**config.mk**
```make
export PLATFORM = ihp-sg13g2
export DESIGN_NAME = cam_ctrl
export DESIGN_NICKNAME = d
export VERILOG_FILES = /design/src/rtl/cam_ctrl.sv
export SDC_FILE = /design/constraint.sdc
export NUM_CORES = 2
export LEC_CHECK = 0
export BUFFER_PORTS_ARGS = -buffer_cell sg13g2_buf_2
export CAP_MARGIN = 5
export CORE_UTILIZATION = 30
export CTS_CLUSTER_DIAMETER = 50
export CTS_CLUSTER_SIZE = 8
export DETAILED_ROUTE_END_ITERATION = 12
export GPL_ROUTABILITY_DRIVEN = 0
export PLACE_DENSITY = 0.42
export SLEW_MARGIN = 20
export SYNTH_ARGS = -nofsm -noshare
export SYNTH_HDL_FRONTEND = slang
export SYNTH_SLANG_ARGS = --single-unit
export TNS_END_PERCENT = 30
```
**constraint.sdc**
```tcl
create_clock -name clk -period 2.45 [get_ports clk]
set_input_delay 0.49 -clock clk [delete_from_list [all_inputs] [get_ports clk]]
set_output_delay 0.49 -clock clk [all_outputs]
set_load 0.1 [all_outputs]
```
**src/rtl/cam_ctrl.sv**
```systemverilog
// cam_ctrl: sequencer for the multipumped BRAM-based CAM storage.
// Slices keys into per-pump row addresses, runs searches and read-modify-write updates.
module cam_ctrl #(
    parameter int unsigned BRAM_DEPTH       = 512,
    parameter int unsigned CAM_DEPTH        = 64,
    parameter int unsigned MULTIPUMP_FACTOR = 2,
    localparam int unsigned ADDR_W  = $clog2(BRAM_DEPTH),
    localparam int unsigned IDX_W   = $clog2(CAM_DEPTH),
    localparam int unsigned SEL_W   = $clog2(MULTIPUMP_FACTOR),
    localparam int unsigned SLICE_W = ADDR_W - SEL_W,
    localparam int unsigned KEY_W   = MULTIPUMP_FACTOR * SLICE_W
) (
    input  logic                 clk,
    input  logic                 sys_rstn,
    input  logic                 req_valid,
    output logic                 req_ready,
    input  logic [1:0]           req_op,
    input  logic [KEY_W-1:0]     req_key,
    input  logic [IDX_W-1:0]     req_idx,
    output logic                 rsp_valid,
    input  logic                 rsp_ready,
    output logic                 rsp_hit,
    output logic [IDX_W-1:0]     rsp_idx,
    output logic [CAM_DEPTH-1:0] rsp_match,
    output logic                 rsp_err,
    output logic                 init_done,
    output logic                 cam_chip_en,
    output logic                 cam_wr_en,
    output logic [ADDR_W-1:0]    cam_addr,
    output logic [CAM_DEPTH-1:0] cam_wdata,
    input  logic [CAM_DEPTH-1:0] cam_rdata
);

    localparam logic [1:0] OpSearch = 2'b00;
    localparam logic [1:0] OpWrite  = 2'b01;
    localparam logic [1:0] OpDelete = 2'b10;
    localparam logic [1:0] OpClear  = 2'b11;

    localparam logic [ADDR_W-1:0] LastRow   = ADDR_W'(BRAM_DEPTH - 1);
    localparam logic [ADDR_W-1:0] SrchCap   = ADDR_W'(MULTIPUMP_FACTOR);
    localparam logic [ADDR_W-1:0] LastSlice = ADDR_W'(MULTIPUMP_FACTOR - 1);

    typedef enum logic [2:0] {
        StInit, StIdle, StSrch, StClrRd, StClrWr, StSetRd, StSetWr, StRsp
    } state_e;

    state_e                 state_q, state_d;
    logic [ADDR_W-1:0]      cnt_q, cnt_d;
    logic [1:0]             op_q, op_d;
    logic [IDX_W-1:0]       idx_q, idx_d;
    logic [KEY_W-1:0]       key_q, key_d;
    logic [KEY_W-1:0]       new_key_q, new_key_d;
    logic [CAM_DEPTH-1:0]   acc_q, acc_d;
    logic [CAM_DEPTH-1:0]   valid_q, valid_d;
    logic [KEY_W-1:0]       shadow_q [CAM_DEPTH];
    logic [KEY_W-1:0]       shadow_d [CAM_DEPTH];
    logic                   init_done_q, init_done_d;
    logic                   rsp_valid_q, rsp_valid_d;
    logic                   rsp_hit_q, rsp_hit_d;
    logic [IDX_W-1:0]       rsp_idx_q, rsp_idx_d;
    logic [CAM_DEPTH-1:0]   rsp_match_q, rsp_match_d;
    logic                   rsp_err_q, rsp_err_d;

    logic                   done_plain, done_err;
    logic [SEL_W-1:0]       sel;
    logic [SLICE_W-1:0]     slice;
    logic [ADDR_W-1:0]      slice_addr;
    logic [CAM_DEPTH-1:0]   idx_mask;
    logic [CAM_DEPTH-1:0]   srch_match;
    logic [IDX_W-1:0]       srch_idx;

    // The pump counter doubles as slice selector in SRCH and the RMW states.
    assign sel        = cnt_q[SEL_W-1:0];
    assign slice      = key_q[sel * SLICE_W +: SLICE_W];
    assign slice_addr = {sel, slice};
    assign idx_mask   = {{(CAM_DEPTH - 1){1'b0}}, 1'b1} << idx_q;

    always_comb begin
        srch_match = acc_q & cam_rdata & valid_q;
        srch_idx   = '0;
        for (int i = CAM_DEPTH - 1; i >= 0; i--) begin
            if (srch_match[i]) srch_idx = IDX_W'(i);
        end
    end

    always_ff @(posedge clk) begin
        if (!sys_rstn) begin
            state_q     <= StInit;
            cnt_q       <= '0;
            op_q        <= OpSearch;
            idx_q       <= '0;
            key_q       <= '0;
            new_key_q   <= '0;
            acc_q       <= '0;
            valid_q     <= '0;
            init_done_q <= 1'b0;
            rsp_valid_q <= 1'b0;
            rsp_hit_q   <= 1'b0;
            rsp_idx_q   <= '0;
            rsp_match_q <= '0;
            rsp_err_q   <= 1'b0;
        end else begin
            state_q     <= state_d;
            cnt_q       <= cnt_d;
            op_q        <= op_d;
            idx_q       <= idx_d;
            key_q       <= key_d;
            new_key_q   <= new_key_d;
            acc_q       <= acc_d;
            valid_q     <= valid_d;
            init_done_q <= init_done_d;
            rsp_valid_q <= rsp_valid_d;
            rsp_hit_q   <= rsp_hit_d;
            rsp_idx_q   <= rsp_idx_d;
            rsp_match_q <= rsp_match_d;
            rsp_err_q   <= rsp_err_d;
        end
    end

    // Shadow keys are only meaningful under a valid bit, so they need no reset.
    always_ff @(posedge clk) begin
        shadow_q <= shadow_d;
    end

    always_comb begin
        state_d     = state_q;
        cnt_d       = cnt_q;
        op_d        = op_q;
        idx_d       = idx_q;
        key_d       = key_q;
        new_key_d   = new_key_q;
        acc_d       = acc_q;
        valid_d     = valid_q;
        shadow_d    = shadow_q;
        init_done_d = init_done_q;
        rsp_valid_d = rsp_valid_q;
        rsp_hit_d   = rsp_hit_q;
        rsp_idx_d   = rsp_idx_q;
        rsp_match_d = rsp_match_q;
        rsp_err_d   = rsp_err_q;
        done_plain  = 1'b0;
        done_err    = 1'b0;

        unique case (state_q)
            StInit: begin
                if (cnt_q == LastRow) begin
                    cnt_d       = '0;
                    init_done_d = 1'b1;
                    if (op_q == OpClear) done_plain = 1'b1;
                    else state_d = StIdle;
                end else begin
                    cnt_d = cnt_q + 1'b1;
                end
            end
            StIdle: begin
                if (req_valid) begin
                    op_d  = req_op;
                    idx_d = req_idx;
                    cnt_d = '0;
                    unique case (req_op)
                        OpSearch: begin
                            key_d   = req_key;
                            acc_d   = '1;
                            state_d = StSrch;
                        end
                        OpWrite: begin
                            new_key_d = req_key;
                            if (valid_q[req_idx]) begin
                                key_d   = shadow_q[req_idx];
                                state_d = StClrRd;
                            end else begin
                                key_d   = req_key;
                                state_d = StSetRd;
                            end
                        end
                        OpDelete: begin
                            if (valid_q[req_idx]) begin
                                key_d   = shadow_q[req_idx];
                                state_d = StClrRd;
                            end else begin
                                done_plain = 1'b1;
                                done_err   = 1'b1;
                            end
                        end
                        default: begin
                            valid_d = '0;
                            state_d = StInit;
                        end
                    endcase
                end
            end
            StSrch: begin
                // Row for pump cnt-1 arrives while cnt is presented.
                if (cnt_q != '0) acc_d = acc_q & cam_rdata;
                if (cnt_q == SrchCap) begin
                    state_d     = StRsp;
                    rsp_valid_d = 1'b1;
                    rsp_hit_d   = |srch_match;
                    rsp_idx_d   = srch_idx;
                    rsp_match_d = srch_match;
                    rsp_err_d   = 1'b0;
                end else begin
                    cnt_d = cnt_q + 1'b1;
                end
            end
            StClrRd: state_d = StClrWr;
            StClrWr: begin
                if (cnt_q == LastSlice) begin
                    cnt_d = '0;
                    if (op_q == OpWrite) begin
                        key_d   = new_key_q;
                        state_d = StSetRd;
                    end else begin
                        valid_d[idx_q] = 1'b0;
                        done_plain     = 1'b1;
                    end
                end else begin
                    cnt_d   = cnt_q + 1'b1;
                    state_d = StClrRd;
                end
            end
            StSetRd: state_d = StSetWr;
            StSetWr: begin
                if (cnt_q == LastSlice) begin
                    cnt_d            = '0;
                    valid_d[idx_q]   = 1'b1;
                    shadow_d[idx_q]  = key_q;
                    done_plain       = 1'b1;
                end else begin
                    cnt_d   = cnt_q + 1'b1;
                    state_d = StSetRd;
                end
            end
            StRsp: begin
                if (rsp_ready) begin
                    rsp_valid_d = 1'b0;
                    state_d     = StIdle;
                end
            end
            default: state_d = StInit;
        endcase

        if (done_plain) begin
            state_d     = StRsp;
            rsp_valid_d = 1'b1;
            rsp_hit_d   = 1'b0;
            rsp_idx_d   = '0;
            rsp_match_d = '0;
            rsp_err_d   = done_err;
        end
    end

    always_comb begin
        req_ready   = (state_q == StIdle);
        cam_chip_en = 1'b0;
        cam_wr_en   = 1'b0;
        cam_addr    = '0;
        cam_wdata   = '0;
        unique case (state_q)
            StInit: begin
                cam_chip_en = 1'b1;
                cam_wr_en   = 1'b1;
                cam_addr    = cnt_q;
            end
            StSrch: begin
                cam_chip_en = (cnt_q != SrchCap);
                cam_addr    = slice_addr;
            end
            StClrRd, StSetRd: begin
                cam_chip_en = 1'b1;
                cam_addr    = slice_addr;
            end
            StClrWr: begin
                cam_chip_en = 1'b1;
                cam_wr_en   = 1'b1;
                cam_addr    = slice_addr;
                cam_wdata   = cam_rdata & ~idx_mask;
            end
            StSetWr: begin
                cam_chip_en = 1'b1;
                cam_wr_en   = 1'b1;
                cam_addr    = slice_addr;
                cam_wdata   = cam_rdata | idx_mask;
            end
            default: ;
        endcase
        // Storage stays quiet while held in reset.
        if (!sys_rstn) begin
            cam_chip_en = 1'b0;
            cam_wr_en   = 1'b0;
        end
    end

    assign rsp_valid = rsp_valid_q;
    assign rsp_hit   = rsp_hit_q;
    assign rsp_idx   = rsp_idx_q;
    assign rsp_match = rsp_match_q;
    assign rsp_err   = rsp_err_q;
    assign init_done = init_done_q;

endmodule
```
# == Word-level counts from Yosys, hierarchy flattened ==
# Index checks and enable logic that the tools add are counted.
# totals
wordCells,295
ff_bits,1278
# classes
magnitude_cmp,6
n_eq_ne,34
n_reduce_logical,31
shift,2
add_sub_neg,1
n_bitwise,11
mux,132
# op_table
cell,count
$bwmux W1024,1
$mux W64,8
$mux W6,64
$and A64 B64 Y64,4
$pmux W64 S2,2
$pmux W64 S3,1
$mux W16,8
$not A64 Y64,2
$or A64 B64 Y64,2
$bmux W16 S6,1
$demux W16 S6,1
$reduce_or A64 Y1,1
$shl A1 B6 Y64 const A,1
$pmux W16 S3,1
$mux W9,4
$pmux W9 S4,1
$mux W3,11
$pmux W16 S2,1
$pmux W3 S8,1
$mux W1,20
$ne A3 B3 Y1 const B,6
$pmux W9 S2,1
$ne A2 B2 Y1 const B,8
$shiftx A16 B5 Y8,1
40 further kinds,66

# == Longest topological paths before layout ==
# logic_depth
ltp_word,66
depth_mapped,13

# == Least setup slack after synthesis ==
# Ideal clock, no wire load.
# synth_timing
kind,input to output
from,input port sys_rstn
to,output port cam_chip_en
required_ns,1.960
cell_stages,4
arrival_time_ns,1.710
slack_ns,0.250
path_cell_list,buf_1 > inv_1 > buf_1 > nor3_1
# synth_via
elab_chain_len,1
# synth_lines
item,line_no,text
start: declaration,14,"input logic sys_rstn,"
$mux W1,288,if (!sys_rstn) begin
end: declaration,27,"output logic cam_chip_en,"
# Every way passes these cells.

# == Worst setup path in the final report ==
# layout_timing
from,register state_q[0]
to,output port cam_wdata[14]
# layout_via
elab_chain_len,2
word_cells_on_any_way,3
# layout_lines
item,line_no,text
start: declaration,47,"state_e state_q, state_d;"
start signal: assignment,88,state_q <= StInit;
start signal: assignment,103,state_q <= state_d;
$eq A3 B3 Y1,259,unique case (state_q)
$pmux W64 S2 (*),259,
end: declaration,30,"output logic [CAM_DEPTH-1:0] cam_wdata,"
# Every way passes the cells marked *; elsewhere a longest branch is shown, timed or not.

==> flow_summary_export.csv <==
group,metric,value,unit
run_status,run_status,"finished with violations",
run_status,violations,"fanout limit",
placed_design,port_buffers,241,
timing,tns,0,ps
timing,worst_slack,127,ps
logic_synthesis,synthTopCellsByArea,"dfrbpq_1, mux2_1, mux4_1",
logic_synthesis,netlist_area,115000,sq um
timing,max_slew_margin,0.768,
setup_path,cp-end-kind,"primary output",
grt,grt_pass1_wl,414000,um
floorplanning,ios,242,
clock_tree,path_clk_slew,20,ps
clock_tree,numClockSinks,1278,
logic_synthesis,yosysSeqAreaShare,0.544,
final_layout,syn_to_final_growth,26.9,%
final_layout,final_util,0.383,
logic_synthesis,ys.flop_type,"dfrbpq_1",
worst_hold_path,hp-class,"primary input to flip-flop",
setup_path,worstPathArrival,1830,ps
timing,fin_skew,19.5,ps
route,drtIter0Drc,2016,
final_layout,fillCellCount,23049,
floorplanning,rows,163,
floorplanning,taps,0,
timing,setup_viol,0,
logic_synthesis,yosysTopAreaCell,"dfrbpq_1",
route,drt-total-wl,298000,um
floorplanning,core,381000,sq um
logic_synthesis,yosysTopAreaCellShare,0.544,
floorplanning,die_area,428000,sq um
placed_design,dp.cells,6655,
route,drt-pass1-iter-count,5,
clock_tree,cts_buffers,322,
clock_tree,clock_path_buffers,4,
logic_synthesis,synth_seq_cells,1278,
route,drcViolationCount,0,
timing,worst_pin_slew,582,ps
grt,grt_max_degree,17,
route,wl_per_cell,41.6,um
floorplanning,dieWidth,654,um
setup_path,path_buf_inv,6,
grt,grt_overflow,0,
setup_path,worstSetupStartpointType,"flip-flop",
clock_tree,clock_latency,460,ps
timing,finalMaxSlewViolations,0,
logic_synthesis,synth_cells,4888,
grt,grt_pass1_vias,45949,
placed_design,dp_hpwl,236000,um
flow_run,cap_viol_max_count,0,
timing,fin_crit,2320,ps
grt,antenna_found_initial,7,
route,viasPerCell,5.94,
setup_path,worstSetupPathType,"flip-flop to primary output",
placed_design,dpl_worst_slack,-292,ps
route,dr_total_vias,42557,
final_layout,drive_gt1_frac,0.154,
pwr,peakVddDrop,10700,uV
clock_tree,cts_tree,"built",
floorplanning,start_util,0.302,
setup_path,cpPeakStageDelay,230,ps
pwr,p_per_area,412,nW/um^2
clock_tree,root_buffer,"buf_16",
floorplanning,fp.dieH,654,um
logic_synthesis,synth_cell_types,40,
logic_synthesis,syn_area_per_cell,23.5,sq um
setup_path,slowest_stage,"dfrbpq_1",
setup_path,worstPathMaxFanout,8,
logic_synthesis,synth_warnings,1,
timing,fin_crit_sh,0.948,
timing,grt_setup_unrepaired,"yes",
final_layout,nNetsFinal,7089,
setup_path,required,1960,ps
timing,drv_fanout,1,
setup_path,crit_family,"buffers and inverters",
timing,clock.fmax,0.430,GHz
final_layout,final_cells,7159,
route,detail-route-antenna-nets,0,
timing,hold_violations,0,
setup_path,cp_cell_sequence,"nand2b_1 > buf_4 > buf_1 > buf_1 > buf_2 > buf_2 > a21oi_1 > buf_8",
clock_tree,htreeDepth,6,
pwr,leakagePower,15800,nW
grt,track_usage,0.0878,
-- cell type report --
cell class | instances | area, sq um | area share
timing repair buffer | 1115 | 12100 | 0.0830
multi-input combinational | 2963 | 44700 | 0.306
antenna | 2 | 10.9 | 0.0000745
inverter | 39 | 220 | 0.00150
clock buffer | 374 | 16400 | 0.112
clock inverter | 110 | 795 | 0.00544
tie | 1278 | 9280 | 0.0635
sequential | 1278 | 62600 | 0.428
-- metal layers --
metal | vias up | part of all wire | global-route usage | wire length [um]
Metal1 | 22052 | - | - | -
Metal2 | 19993 | 0.51 | 0.201 | 151000
Metal3 | 508 | 0.48 | 0.152 | 142000
Metal4 | 4 | 0.015 | 0.00144 | 4530
Metal5 | - | 0.000057 | 0 | 17
-- Yosys cell counts (49+ instances only) --
cell type and instances:
a22oi_1 100, buf_8 123, buf_2 80, nand2_1 268, nor2_1 253, nand2b_1 49, mux2_1 1070, buf_4 128
buf_1 267, a21oi_1 348, mux4_1 282, nand3_1 108, dfrbpq_1 1278, o21ai_1 275
-- flip-flops by register name, summed over array words and instances (netlist names), 2 cells and up --
name	cells
cnt_q	9
idx_q	6
rsp_match	64
state_q	3
new_key_q	16
valid_q	64
op_q	2
rsp_idx	6
shadow_q	1024
key_q	16
acc_q	64
-- cell families after synthesis --
| family | after synthesis | share of synthesized area |
|---|---|---|
| other cells | 1 | 0.0000631 |
| buf+inv | 646 | 0.0699 |
| simple gates | 851 | 0.0610 |
| mux | 1352 | 0.262 |
| compound gates | 760 | 0.0630 |
| flops | 1278 | 0.544 |
-- worst min-delay path, cell delays in order --
cell	delay [ps]
buf_2	60
nand3b_1	70
o21ai_1	40
-- where the power goes --
| part | internal (mW) | switching [mW] | total [mW] |
|---|---|---|---|
| logic | 0.723 | 0.781 | 1.51 |
| clock network | 21.6 | 8.74 | 30.4 |
| registers | 28.3 | 0.00261 | 28.3 |
-- cell usage in the layout (no fill, tap or decap), types with 24 or more instances in the layout --
cell and n:
tiehi 1278, mux2_1 1070, buf_1 524, and2_1 47
nand2_1 264, nand2b_1 49, inv_1 81, nand4_1 24
buf_4 120, mux4_1 282, a22oi_1 100, buf_2 334
a21oi_2 36, buf_8 148, nand3_1 108, a21oi_1 317
nor2_1 237, inv_2 46, buf_16 363, dfrbpq_1 1278
o21ai_1 275
-- path summary, 6_finish.rpt --
| check | cells after the start | slack, ps | startpoint | to |
|---|---|---|---|---|
| setup / recovery | 8 | 130 | state_q[0]$_SDFFE_PN0P_ | cam_wdata[14] |
| hold / removal | 3 | 260 | rsp_ready | state_q[2]$_SDFFE_PN0P_ |
| setup reg to reg | 11 | 300 | state_q[0]$_SDFFE_PN0P_ | shadow_q[459]$_DFFE_PP_ |
| hold reg to reg | 2 | 290 | rsp_idx[3]$_SDFFE_PP0P_ | rsp_idx[3]$_SDFFE_PP0P_ |
-- what timing repair did --
item,4_1_cts,5_1_grt
gates cloned,0,0
setup endpoints to repair,61,65
pin swaps,4,1
setup buffers,14,4
hold buffers,0,0
gates resized for setup,92,70
-- per-stage QoR --
step / total power, mW / area, sq um / hold slack (ps)
final: 60.2 / 146000 / 255
after CTS: 60.3 / 146000 / 113
after global placement: 30.0 / 128000 / 287
after global routing: 61.4 / 146000 / 133
after detailed placement: 30.0 / 128000 / 287
after floorplan: 29.6 / 124000 / 284
(Power assumes the default switching activity.)
